**config.mk**
```make
export PLATFORM = asap7
export DESIGN_NAME = axis_blk_packer
export DESIGN_NICKNAME = d
export VERILOG_FILES = /design/src/rtl/axis_blk_packer.sv
export SDC_FILE = /design/constraint.sdc
export NUM_CORES = 1
export LEC_CHECK = 0
export BUFFER_PORTS_ARGS = -buffer_cell BUFx3_ASAP7_75t_R
export CORE_AREA = 1.5 1.5 24.8 25
export CORNER = TC
export DETAILED_ROUTE_END_ITERATION = 8
export DIE_AREA = 0 0 26.3 26.5
export PLACE_DENSITY = 0.55
export SYNTH_ARGS = -nofsm -noshare
export SYNTH_HDL_FRONTEND = slang
export SYNTH_SLANG_ARGS = --single-unit
```
**constraint.sdc**
```tcl
# times in ps, capacitances in fF
create_clock -name aclk -period 245 [get_ports aclk]
set_input_delay 12.25 -clock aclk [delete_from_list [all_inputs] [get_ports aclk]]
set_output_delay 12.25 -clock aclk [all_outputs]
set_load 2 [all_outputs]
```
**src/rtl/axis_blk_packer.sv**
```systemverilog
// axis_blk_packer: packs an AXI4-Stream word stream into cipher blocks.
// Optional per-word byte swap; tlast closes a padded, word-counted block.
//
// Ports:
//   aclk, reset        clock (rising edge), synchronous active-high reset
//   s_axis_tdata       input word (BUS_W bits)
//   s_axis_tvalid      input word valid
//   s_axis_tready      input accepted when tvalid & tready
//   s_axis_tlast       last word of message
//   m_blk_data         packed block, first word in MSBs (BLK_W bits)
//   m_blk_valid        block valid
//   m_blk_ready        block consumed when valid & ready
//   m_blk_last         block was closed by tlast
//   m_blk_words        number of real words in the block (1..N)
module axis_blk_packer #(
   parameter int         BUS_W      = 32,
   parameter int         BLK_W      = 128,
   parameter bit         SWAP_BYTES = 1'b1,
   parameter logic [7:0] PAD_BYTE   = 8'h00
) (
   input  logic                               aclk,
   input  logic                               reset,
   input  logic [BUS_W-1:0]                   s_axis_tdata,
   input  logic                               s_axis_tvalid,
   output logic                               s_axis_tready,
   input  logic                               s_axis_tlast,
   output logic [BLK_W-1:0]                   m_blk_data,
   output logic                               m_blk_valid,
   input  logic                               m_blk_ready,
   output logic                               m_blk_last,
   output logic [$clog2(BLK_W/BUS_W+1)-1:0]   m_blk_words
);

   localparam int N  = BLK_W / BUS_W;
   localparam int NB = BUS_W / 8;
   localparam int CW = $clog2(N);
   localparam int WW = $clog2(N + 1);

   if ((BLK_W % BUS_W) != 0 || (BUS_W % 8) != 0 || N < 2) begin : g_param_err
      $error("axis_blk_packer: BLK_W must be a multiple of BUS_W, BUS_W of 8, N >= 2");
   end

   logic [CW-1:0]    cnt;
   logic [BLK_W-1:0] acc;
   logic [BLK_W-1:0] acc_nxt;
   logic [BLK_W-1:0] blk_nxt;
   logic [BUS_W-1:0] word;
   logic             accept;
   logic             close;

   // Output register can only take a new block once the held one leaves.
   assign s_axis_tready = !m_blk_valid | m_blk_ready;
   assign accept        = s_axis_tvalid & s_axis_tready;
   assign close         = accept & ((cnt == CW'(N - 1)) | s_axis_tlast);

   always_comb begin
      word = '0;
      for (int b = 0; b < NB; b++) begin
         if (SWAP_BYTES)
            word[8*b +: 8] = s_axis_tdata[8*(NB-1-b) +: 8];
         else
            word[8*b +: 8] = s_axis_tdata[8*b +: 8];
      end
   end

   // acc_nxt: accumulator with the new word dropped into slot cnt.
   // blk_nxt: same, but slots past cnt are padded for a closing block.
   always_comb begin
      acc_nxt = acc;
      blk_nxt = '0;
      for (int i = 0; i < N; i++) begin
         if (i < int'(cnt)) begin
            blk_nxt[BLK_W-1-i*BUS_W -: BUS_W] = acc[BLK_W-1-i*BUS_W -: BUS_W];
         end else if (i == int'(cnt)) begin
            blk_nxt[BLK_W-1-i*BUS_W -: BUS_W] = word;
            acc_nxt[BLK_W-1-i*BUS_W -: BUS_W] = word;
         end else begin
            blk_nxt[BLK_W-1-i*BUS_W -: BUS_W] = {NB{PAD_BYTE}};
         end
      end
   end

   always_ff @(posedge aclk) begin
      if (reset) begin
         cnt         <= '0;
         acc         <= '0;
         m_blk_data  <= '0;
         m_blk_valid <= 1'b0;
         m_blk_last  <= 1'b0;
         m_blk_words <= '0;
      end else if (close) begin
         // A close can coincide with the old block's handshake; it replaces it.
         m_blk_data  <= blk_nxt;
         m_blk_valid <= 1'b1;
         m_blk_last  <= s_axis_tlast;
         m_blk_words <= WW'(cnt) + WW'(1);
         cnt         <= '0;
         acc         <= '0;
      end else begin
         if (m_blk_valid && m_blk_ready)
            m_blk_valid <= 1'b0;
         if (accept) begin
            acc <= acc_nxt;
            cnt <= cnt + CW'(1);
         end
      end
   end

endmodule

```
# Yosys cells after proc, flatten, opt, wreduce, memory -nomap -nowiden
# Index checks and enable logic that the tools add are counted.
# word_totals
output_inout_bits	134
ff_bits	231
elab_cells	41
in_bits	37
# op_classes
bitwise	7
n_eq_ne	4
mux	9
add_sub_neg	2
reduce_logical	8
order_cmp	3
# op_table
cell	n
2-to-1 mux 32 bit	7
AND reduction 3 bit	3
equality test 2 bit (first input constant)	2
< comparator 1 x 2 -> 1 bit (first input constant)	2
adder 2 x 1 -> 3 bit (second input constant)	1
inverter 1 bit	3
adder 2 x 1 -> 2 bit (second input constant)	1
bitwise AND 1 bit	2
equality test 1 x 2 -> 1 bit (first input constant)	1
equality test 2 bit (second input constant)	1
zero test 2 bit	1
< comparator 2 bit (first input constant)	1
2-to-1 mux 1 bit	2
bitwise OR 1 bit	2
nonzero test 2 bit	1
OR reduction 2 bit	1
logical AND 1 bit	1
zero test 1 bit	1

# Logic depth before layout (Yosys ltp)
# Gate-level depths: netlist of run 1.
# depth
ltp_word	5
depth_mapped	7
mapped_depth_nobuf	4

# Worst setup path before layout of run 1
# OpenSTA, ideal clock, no wires.
# synth_path
kind	reg2reg
start	reg m_blk_valid
end	reg m_blk_data[100]
period_less_slack_ps	250.0
setup_slack_ps	-5.0
setup_time_ps	21.6
n_path_buf	3
arrival_ps	228.3
t_required_ps	223.4
stages_incl_launch_ff	8
path_cell_list	DFFHQNx1 -> OA21x2 -> BUFx6f -> OA21x2 -> BUFx6f -> BUFx2 -> OA211x2 -> AOI211x1
# synth_between
elab_chain_len	4
# synth_lines
item	line	text
from (decl)	28	output logic m_blk_valid,
from (signal assigned)	88	m_blk_valid <= 1'b0;
from (signal assigned)	94	m_blk_valid <= 1'b1;
from (signal assigned)	101	m_blk_valid <= 1'b0;
zero test 1 bit	52	assign s_axis_tready = !m_blk_valid | m_blk_ready;
bitwise OR 1 bit	52	
bitwise AND 1 bit	53	assign accept = s_axis_tvalid & s_axis_tready;
bitwise AND 1 bit	54	assign close = accept & ((cnt == CW'(N - 1)) | s_axis_tlast);
to (signal assigned)	93	m_blk_data <= blk_nxt;
to (decl)	27	output logic [BLK_W-1:0] m_blk_data,
# Every way passes these cells.
# A chain may end at the register's enable or synchronous reset.

# Final worst setup path of run 1
# layout_path
start	reg cnt[0]
end	reg m_blk_data[125]
# layout_between
elab_chain_len	3
elab_cells_between_ends	7
cone_classes	1 x order compare; 1 x eq/ne; 2 x mux; 2 x bitwise; 1 x reduce/logical
# layout_lines
item	line	text
from (decl)	43	logic [CW-1:0] cnt;
from (signal assigned)	104	cnt <= cnt + CW'(1);
equality test 2 bit or zero test 2 bit (tied branches)	54, 74	
bitwise OR 1 bit or 2-to-1 mux 32 bit (tied branches)	54, 74	
bitwise AND 1 bit or 2-to-1 mux 32 bit (tied branches)	54, 72	
# Several ways; a longest one is shown, not always the timed one.

==> out/summary.md, run 1 <==
Setup violations remaining at the end of the flow were counted as 182. The first routing iteration left 239 violations. In this run the deepest clock path goes through 3 buffers. For this run, the top clock speed supported by timing is 3.91 GHz.

The post-layout worst setup margin is -11.1 ps. The critical path's largest stage delay was 75 ps. Critical path data arrival time: 321 ps. The die covers 697 sq um. Net switching is 26.0% of the power. The final-layout setup total negative slack came out at -947 ps. After synthesis, the largest family of logic cells by area is compound AO/OA/AOI/OAI gates.

The logs give 0 for the max-capacitance violation count and 24 for the count of different cell masters after synthesis. DFFHQNx1 takes more of the synthesized area than any other cell. After floorplanning, the core was sized to cover 540 sq um. The tools report the clock share of power as 34.0%.

For the finished layout, the period the worst path requires is 256 ps. The setup check on the worst reg-to-reg path leaves a slack of -11 ps. In this run the power density over the cells is 14300 nW/um^2. The synthesized netlist devotes 26.8% of its cell area to compound gates. In this run, the combinational gates consume 19.0% of the power.

Type of the worst setup path: reg2reg. The synthesized netlist devotes 16.5% of its cell area to simple gates. In this run the cell area of the synthesized design comes to 145 sq um. The initial utilization of the core area, before any placement, comes to 26.7%. Before CTS, the worst setup slack after placement is -10.9 ps. The number of cells on the critical path is 6, and the required time reported for the critical path endpoint is 310 ps. The count of state elements after synthesis is 231. Sequential cells were found to cover 46.6% of the synthesized design area. Clock tree synthesis found a total of 231 sinks. The most common cell after layout, fill and taps aside is DFFHQNx1. For the number of warnings issued by yosys, the log shows 1. The type of the tightest min-delay check was in2reg. After legalization and detailed placement, the total HPWL measured 2540 um.

TritonCTS built the clock tree. For this run, the total global-route usage over all layers was measured as 7.11%. Most used flip-flop cell after synthesis: DFFHQNx1. The final reports fail on setup timing. The run gives 4.76 mV as the highest ir drop seen on vdd.

In the layout the commonest cells are DFFHQNx1 (229), BUFx3 (197), OA211x2 (194). The proportion of layout cells with a drive suffix above 1 is 44.0%. Setup repair after global routing could not meet its margin everywhere.

The worst pin sits at a relative slew slack of 62.7%. Total of buffers placed on input and output ports: 170. The sequential share of power was 47.0%. Global routing finished with a remaining overflow of 0. The xor/xnor cell area share of the yosys netlist is 0.222%, and the static power due to leakage is 180 nW. The first global-routing pass estimated 6160 um of wire.

Ranked by total cell area, the synthesized netlist is headed by DFFHQNx1 (47%), OA211x2 (16%), NAND2x1 (8.0%), INVx1 (4.1%), AO21x1 (4.0%). Detailed routing inserted a total of 11400 vias. Summed over all nets, the switching power comes to 0.000681 W.

Clock-pin slew was measured on the worst setup and hold paths at 16 ps. The worst register-to-register path ends at m_blk_data[125]. The congestion estimate from routability-driven global placement came to 0.529. Overall power consumption after layout is estimated at 0.00262 W. The tools report the worst clock skew as 7.56 ps. The mean cell area of the mapped netlist came out at 0.134 sq um.

The wire length per cell came out at 2.93 um. At the end of the flow, the number of nets in the layout was 1387. The cell-internal power is 0.00194 W, and the largest fanout of any net on the critical path is 14. The number of buffers and inverters on the critical path is 2. H-tree level count: 1.

STA classifies the critical path startpoint as a flop. The number of cells on the worst reg-to-reg path is 6. At the pin with the least slew margin, the transition time is 119 ps. The later pin in the worst-skew pair is clocked with a latency of 83 ps. Cell family contributing the most delay on the critical path: compound AO/OA/AOI/OAI gates. The largest individual stage delay along the critical path comes from the cell DFFHQNx3. The worst setup path is captured at a flop. The via count of the first global-routing pass is 9947. Of the total synthesized cell area, the portion taken by full adders, half adders and majority gates is 0%. The die is 26.5 um tall. The footprint of the flip-flops and latches was 67.4 sq um.

For the count of standard-cell rows, the log shows 86. 171 I/O pins were placed. In this run the worst setup path begins at cnt[0]. The logs give 0 for the count of final hold-check violations and 0 for the final count of pins violating max slew. The run finished, with violations left.

In the synthesized netlist, the number of instances is 1077. The share of synthesized area in the top cell type comes to 46.6%. Following the worst setup path forward leads to its endpoint at m_blk_data[125]. Dividing the final minimum period by the clock period gives 105%. Traced cell by cell, the critical path runs through NOR2x2 -> OA21x2 -> BUFx3 -> BUFx12f -> OA211x2 -> AOI211x1.

In the routed design, unresolved DRC markers number 0. Number of nets still failing antenna checks after routing: 0. The clock root buffer is BUFx8. The run gives 4 as the detailed-routing iteration count for the pre-antenna-repair pass.

After detailed routing, the number of vias per cell comes to 7.44. The routed design has 4490 um of wire. The width of the die was 26.3 um.

Entering global routing, the biggest net connects 52 pins. The fraction of synthesis flops using an asynchronous set or reset pin works out to 0%. In this run the critical register-to-register path is launched from cnt[0].

The post-synthesis to final-layout area growth is 27.1%. The number of buffers created by CTS is 15, and the multi-input logic area is 63.1 sq um. The repair_antennas step left the layout with diodes totalling 0. Fill cells in the final layout number 2461. Synthesis produced a netlist with a net count of 1114.
## power by group through the flow
stage	Sequential, W	Combinational (W)	Clock (W)
CTS	0.00123	0.000466	0.000906
detailed placement	0.00127	0.000417	0
finish	0.00123	0.000498	0.000892
global route	0.00123	0.000524	0.000934
floorplan	0.00126	0.000292	0
global placement	0.00127	0.000416	0
## flip-flops by register name (all words and copies together), names as in the netlist
name / flops
m_blk_valid: 1
cnt: 2
acc: 96
m_blk_words: 3
m_blk_last: 1
m_blk_data: 128
## tightest hold or removal path, cell delays in order
cell,delay [ps]
BUFx2,15
BUFx3,19
BUFx2,26
AO32x1,23
## cells in the mapped netlist, types with 4 or more instances
master    number
INVx1        136
NOR2x1        65
OR3x1         34
BUFx3         22
DFFHQNx1     231
AND3x1        34
OA21x2         4
AO21x1        66
AO32x1        32
NAND2x1      132
AOI211x1      32
BUFx2         76
OA211x2      194
## metrics by stage
step / hold WS [ps] / cells / instance area [sq um] / utilization [%]
2_1_floorplan: 19.2 / 1077 / 145 / -
3_3_place_gp: 43.1 / 1366 / 162 / 30.1
3_5_place_dp: 43.3 / 1366 / 162 / 30.1
4_1_cts: 0.141 / 1503 / 178 / 32.9
5_1_grt: 0.0140 / 1530 / 184 / 34.0
6_report: 2.33 / 1530 / 184 / 34.0
## repair_timing
action	4_1_cts	5_1_grt
setup endpoints to repair	146	210
cloned	4	16
gates resized for setup	23	71
hold buffers	102	1
endpoints found under the hold margin	164	2
pin swaps	69	36
setup buffers	6	10
## worst min-delay path by stage
stage	startpoint	end	slack [ps]	cells after the start
3_5_place_dp	s_axis_tdata[15]	m_blk_data[23]	43	2
6_report	s_axis_tdata[20]	m_blk_data[12]	2	4
5_1_grt	s_axis_tdata[28]	m_blk_data[100]	0.01	5
3_3_place_gp	s_axis_tdata[15]	m_blk_data[23]	43	2
2_1_floorplan	s_axis_tdata[18]	m_blk_data[10]	19	1
4_1_cts	s_axis_tdata[28]	m_blk_data[100]	0.1	5
## logic make-up after synthesis
family | after synthesis
AO/OA/AOI/OAI | 333
AND/OR/NAND/NOR | 271
buffers and inverters | 240
flip-flops | 231
XOR/XNOR | 2
## cell type report
| cell class | count | share of cell area [%] |
|---|---|---|
| Multi-Input combinational cell | 607 | 34.4 |
| Inverter | 136 | 3.26 |
| Timing Repair Buffer | 359 | 19.7 |
| Clock buffer | 25 | 3.19 |
| Sequential cell | 231 | 36.7 |
| Tap cell | 172 | 2.73 |
## routing by layer
metal | track usage, % | wire length [um] | vias to the layer above
M7 | 0 | 0 | -
M6 | 0 | 0 | 0
M2 | 16.3 | 1850 | 6410
M5 | 1.75 | 164 | 0
M4 | 1.79 | 324 | 124
M1 | - | - | 4237
M3 | 14.6 | 2150 | 619
(Power assumes the default switching activity.)
==> run 2, diff against run 1 <==
- PLACE_DENSITY: 0.55 -> 0.53
- clock period: 245 -> 270 ps (I/O delays scaled with it)
==> run 2 against run 1 <==
- the flow now finishes without violations
- first-iteration DRC count up 13%
- clock skew up 0.71 ps
- non-clock buffer count down 35
- register-to-register slack better by 12 ps
- critical path depth down 1
- cell count down 2.2%
- worst setup slack better by 12 ps
- clock-buffer cell count down 1
- sequential cell count unchanged
- maximum frequency down 5.0%
- critical path type unchanged
- critical endpoint is now m_blk_data[78]
==> out/summary.md, run 2 (synthesized netlist as in run 1, its figures left out) <==
The M4 wire length was 269 um. In the global route stage, overall resource usage came out at 6.97%. TritonCTS built the clock tree. Across the routed clock network, the largest skew measured is 8.26 ps. The maximum number of pins on one net before global-route repair is 107. Once the floorplan was initialized, standard cells occupied 26.7% of the core. The first global-routing pass estimated 6100 um of wire. The max-capacitance violation count was 0.

The count of final setup violators came out at 0. Dividing the detail-routed via count by the number of cells gives 7.30. The routed layout has 10900 vias. The tools report the estimated wirelength of the detail-placed design as 2480 um.

The net count of the finished layout is 1352. The static power due to leakage is 167 nW. Counting the fill cells in the layout gives 2528. Category of the worst setup path launch point: a flop.

In the final timing run, aggregate negative setup slack is 0 ps. In the final routing, the length of wire on M2 measures 1700 um. The total area inside the core boundary comes to 540 sq um. The run gives 3.71 GHz as the maximum clock rate. Register ranked first by flip-flop count: m_blk_data. Starting DRC count in detailed routing: 270. The die covers 697 sq um.

Counting along the longest clock path gives a buffer depth of 3. In the routed design, unresolved DRC markers number 0. The total congestion overflow after global routing was 0. Sort of element at the end of the critical path: a flop.

The count of standard-cell rows is 86, and the highest ir drop seen on vdd is 4.83 mV. The post-synthesis to final-layout area growth was 22.2%. Summing all multi-input logic gate instances after layout gives 63.0 sq um. Critical path data arrival time: 345 ps. Counting every sink on the clock net gives 231. At the pin with the least slew margin, the transition time is 185 ps. In this run the worst path has a maximum fanout of 53.

The run finished with clean final reports. The congestion estimate from routability-driven global placement came to 0.525. The worst path needs 270 ps of the cycle, external delays included. Setup slack on the critical path of the routed design comes to 0.486 ps. Setup repair after global routing could not meet its margin everywhere. The first detailed-routing pass ran for 3 iterations. Of the cells placed in the final design, the portion with a size suffix greater than 1 is 42.4%. The count of nets left with antenna violations once routing finished came out at 0. Most common cell after layout, fill and taps aside: DFFHQNx1. The wire length per cell was 2.79 um.

The largest registers in the layout are m_blk_data: 128 flops, acc: 96 flops, m_blk_words: 3 flops. In this run the power density over the cells is 13500 nW/um^2. The relative slew slack is 42.3%, and the H-tree level count is 1. Final count of pins violating max slew: 0. Diode insertion count for antenna repair: 0. From left edge to right edge, the die measures 26.3 um.

The count of final hold-check violations is 0. Data on the critical path is required at its endpoint by 345 ps. In this run the worst hold path is classified as in2reg. After layout, the worst path uses 99.8% of the clock period. Summing all flip-flop and latch instances after layout gives 67.4 sq um.

In this run, CTS created clock tree buffers numbering 16. In this run the vertical extent of the chip is 26.5 um. The run gives 171 as the count of boundary I/O pins.

After clock tree synthesis, the clock-pin slew on the worst setup and hold paths is 17 ps. Clock latency on the worst-skew pair, taken at its later pin, is 86 ps. For the via count of the first global-routing pass, the log shows 9808. The clock root buffer is BUFx8. The routed design uses 2080 um of M3 wire.

Number of flip-flops under the largest register name: 128. OpenSTA, run right after detailed placement, puts the worst setup slack at 7.24 ps. Port buffering added 170 buffers. The run gives 4180 um as the routed wire length. Type of the worst setup path: reg2reg.

In the layout the commonest cells are DFFHQNx1 (229), BUFx3 (195), OA211x2 (194).
==> run 2: worst paths after layout <==
kind / startpoint / to / slack (ps) / cells after the start
setup / recovery: cnt[1] / m_blk_data[78] / 0.5 / 5
hold / removal: s_axis_tdata[28] / m_blk_data[100] / 0.2 / 5
setup reg to reg: cnt[1] / m_blk_data[78] / 0.5 / 5
hold reg to reg: m_blk_data[123] / m_blk_data[123] / 58 / 1
==> run 2: timing repair <==
action	4_1_cts	5_1_grt
gates resized for setup	0	8
endpoints found under the hold margin	164	1
hold buffers	108	1
setup endpoints to repair	0	89
setup buffers	0	3
==> run 2: cell type report <==
class                           count  area share (%)
Sequential cell                   231            38.2
Clock buffer                       24            3.51
Clock inverter                      3           0.173
Timing Repair Buffer              324            16.3
Multi-Input combinational cell    606            35.7
Inverter                          136            3.39
Tap cell                          172            2.84
==> run 2: power breakdown <==
part	total [W]	leakage (nW)	switching, W	internal (W)
Sequential	0.00112	51.6	0.0000287	0.00109
Clock	0.000870	9.90	0.000387	0.000483
Combinational	0.000402	105	0.000211	0.000190
==> run 2: worst max-delay path: stages, from the launching register on <==
cell      delay (ps)
DFFHQNx3          81
NOR2x2            21
OAI21x1           29
BUFx24            44
OR3x1             35
OA211x2           35
==> run 2: through the flow <==
stage	hold WS (ps)	instances	util, %	power, W	area, sq um
after floorplan	20.5	1077	-	0.00141	145
after global placement	44.2	1356	29.8	0.00152	161
after detailed placement	45.2	1356	29.8	0.00152	161
after CTS	0.190	1491	32.5	0.00241	176
after global routing	0.361	1496	32.7	0.00246	177
final	0.182	1496	32.7	0.00239	177
==> run 2: routing by layer <==
layer | global-route usage, % | vias to the layer above | share of wire (%)
M7 | 0 | - | 0
M6 | 0 | 0 | 0
M5 | 1.27 | 0 | 3.0
M4 | 1.92 | 123 | 6.4
M3 | 14.6 | 499 | 50
M2 | 15.8 | 6132 | 41
M1 | - | 4167 | -
==> run 3, diff against run 2 <==
- CORE_AREA: 1.5 1.5 24.8 25 -> 1.5 1.5 23.6 23.8
- DIE_AREA: 0 0 26.3 26.5 -> 0 0 25.1 25.3
- HOLD_SLACK_MARGIN: not set -> 2.0
- PLACE_DENSITY: 0.53 -> 0.57
==> run 3 against run 2 <==
- the run now ends with setup timing unresolved
- power down 3.4%
- clock-buffer cell count down 5
- non-clock buffer count down 6
- first-iteration DRC count down 4.1%
- largest power group unchanged
==> out/summary.md, run 3 (synthesized netlist as in run 1, its figures left out) <==
The repair_antennas step left the layout with diodes totalling 0. The number of flip-flops under the largest register name works out to 128. The tools report the H-tree level count as 1.

Clock skew on the completed layout was measured at 7.30 ps. The tools report the post-layout instance area as 175 sq um. In this run the worst setup path begins at cnt[0]. The run gives 8.38 mV as the highest ir drop seen on vdd.

The starting utilization of the core area was 29.6%. Leaving out fill and tap cells, the most frequent cells in the layout are DFFHQNx1 (229), OA211x2 (194), BUFx3 (192). Count of final hold-check violations: 0. In this run the static leakage power is 166 nW. The run gives 357 ps as the critical path data arrival time. The tools report the count of standard-cell rows as 82. Using the TritonRoute via totals, the vias-per-cell ratio works out to 7.44.

STA classifies the critical path endpoint as a flop. The global-route wire length before repair was 5820 um; the count of cells along the worst register-to-register path was 6. STA classifies the critical path startpoint as a flop. The floorplan step set the die width to 25.1 um. The flow ran to the end, but the final reports show violations. The tool flagged a number of max-cap violations equal to 0. The startpoint identified for the worst register-to-register timing path is cnt[0].

The overall via count from detail_route is 11000, and the proportion of layout cells with a drive suffix above 1 is 42.0%. Data on the critical path is required at its endpoint by 343 ps. The tools report the total congestion overflow after global routing as 0.

m_blk_data holds more flip-flops than any other register. The core region is 489 sq um. The type of the tightest min-delay check was in2reg. The largest registers in the layout are m_blk_data: 128 flops, acc: 96 flops, m_blk_words: 3 flops. The run gives -13.4 ps as the post-layout worst setup margin. The detailed-route DRC error count was 0; the slew at the pin with the worst max-slew slack was 172 ps.

Compared with the post-synthesis result, the final layout area differs by 21.4%. Clock-pin slew was measured on the worst setup and hold paths at 17 ps. The number of clock buffers added by TritonCTS is 15. The deepest clock path buffer count came out at 3. During I/O placement, the number of pins put on the boundary was 171. The placed instances occupy a cell area of 161 sq um. The routed wire length is 4010 um.

The area of the die is 635 sq um. TritonCTS built the clock tree. The worst setup path is of the reg2reg kind. In this run the tightest slew margin relative to its limit is 46.3%. The logs give 259 for the starting DRC count in detailed routing and 1344 for the placed instance count. Routability-driven placement finished with a final weighted congestion of 0.530.

Measured along the y axis, the die boundary spans 25.3 um. Final period demand of the worst path: 283 ps. The estimated wirelength of the detail-placed design is 2390 um, and the clock sink count is 231. The logs give 0 for the final count of pins violating max slew and 3.53 GHz for the maximum clock rate.

The wire length per cell works out to 2.71 um. Input and output buffers added on the ports amount to 170. The number of nets still failing antenna checks after routing was 0.

Before antenna repair, the detailed router went through 4 iterations. Power per cell area: 13200 nW/um^2. The tools report the total routing usage reported by global routing as 7.25%. The net count of the finished layout is 1345. Setup violations remaining at the end of the flow were counted as 6.

The tools report the insertion delay to the later sink of the worst-skew pair as 83 ps. Summed over all failing endpoints, the final setup total negative slack is -54.0 ps. The tree is rooted in a BUFx8.

Setup slack on the worst reg-to-reg path comes out at -13 ps. In this run the worst path has a maximum fanout of 32. Of the available clock period, the critical path in the final layout requires 105%. Via count of the first global-routing pass: 9674. The library cell used most frequently in the layout, excluding fill and tap cells, is DFFHQNx1.

The checks that failed: setup timing. For the post-route non-filler standard cell count, the log shows 1480. Entering global routing, the biggest net connects 88 pins. The timing endpoint of the critical path is m_blk_data[77].

The worst register-to-register path ends at m_blk_data[77].
-- run 3: changes by cell type in the layout (fill, tap and decap cells not counted), moves of 2 or more --
cell | previous run | this run
BUFx2 | 110 | 105
BUFx3 | 195 | 192
AND2x4 | 0 | 2
BUFx16f | 15 | 13
BUFx4f | 5 | 3
INVx3 | 1 | 3
-- run 3: per-stage QoR --
stage	worst slack (ps)	utilization (%)	hold WS (ps)	power, W
3_5_place_dp	4.71	32.9	45.0	0.00152
5_1_grt	-0.186	35.9	2.40	0.00238
3_3_place_gp	5.19	32.9	44.7	0.00152
6_report	-13.4	35.9	5.20	0.00231
2_1_floorplan	20.0	-	20.5	0.00141
4_1_cts	2.68	35.6	2.04	0.00232
-- run 3: metal layers --
metal  vias to the layer above  track usage (%)  wire, um
M5                           0             1.46       126
M7                           -                0         0
M6                           0                0         0
M2                        6110             16.5      1590
M1                        4152                -         -
M4                         127             2.18       322
M3                         615             15.0      1970
-- run 3: critical path, cell delays in order (launching register included) --
cell and delay (ps):
DFFHQNx3 79, NOR2x2 19, OAI21x1 24, BUFx3 30, BUFx12f 19, OR3x1 43
OA211x2 36
-- run 3: layout make-up --
type | instances | area, sq um
sequential | 231 | 67.4
clock buffer | 19 | 5.12
timing repair buffer | 318 | 28.5
inverter | 136 | 5.99
tap | 164 | 4.78
clock inverter | 6 | 0.583
fill | 2267 | 314
multi-input combinational | 606 | 63.0
-- run 3: how the worst min path moves through the flow --
stage | from | end | slack (ps) | cells past startpoint
detailed placement | s_axis_tdata[0] | m_blk_data[24] | 45 | 2
global placement | s_axis_tdata[1] | m_blk_data[25] | 45 | 2
floorplan | s_axis_tdata[18] | m_blk_data[10] | 20 | 1
global route | s_axis_tdata[17] | m_blk_data[9] | 2 | 4
finish | s_axis_tdata[24] | m_blk_data[0] | 5 | 4
CTS | s_axis_tdata[17] | m_blk_data[9] | 2 | 4
-- run 3: power breakdown --
part	internal [W]	total (W)	leakage [nW]	switching, W
Combinational	0.000191	0.000401	105	0.000210
Sequential	0.00109	0.00112	51.6	0.0000287
Clock	0.000410	0.000790	8.63	0.000380
Total	0.00169	0.00231	166	0.000618
-- run 3: timing repair --
item,in CTS,in global routing
hold buffers,103,1
gates resized for setup,2,6
setup buffers,1,5
gates cloned,0,1
pin swaps,1,18
hold endpoints to repair,164,1
setup endpoints to repair,28,144
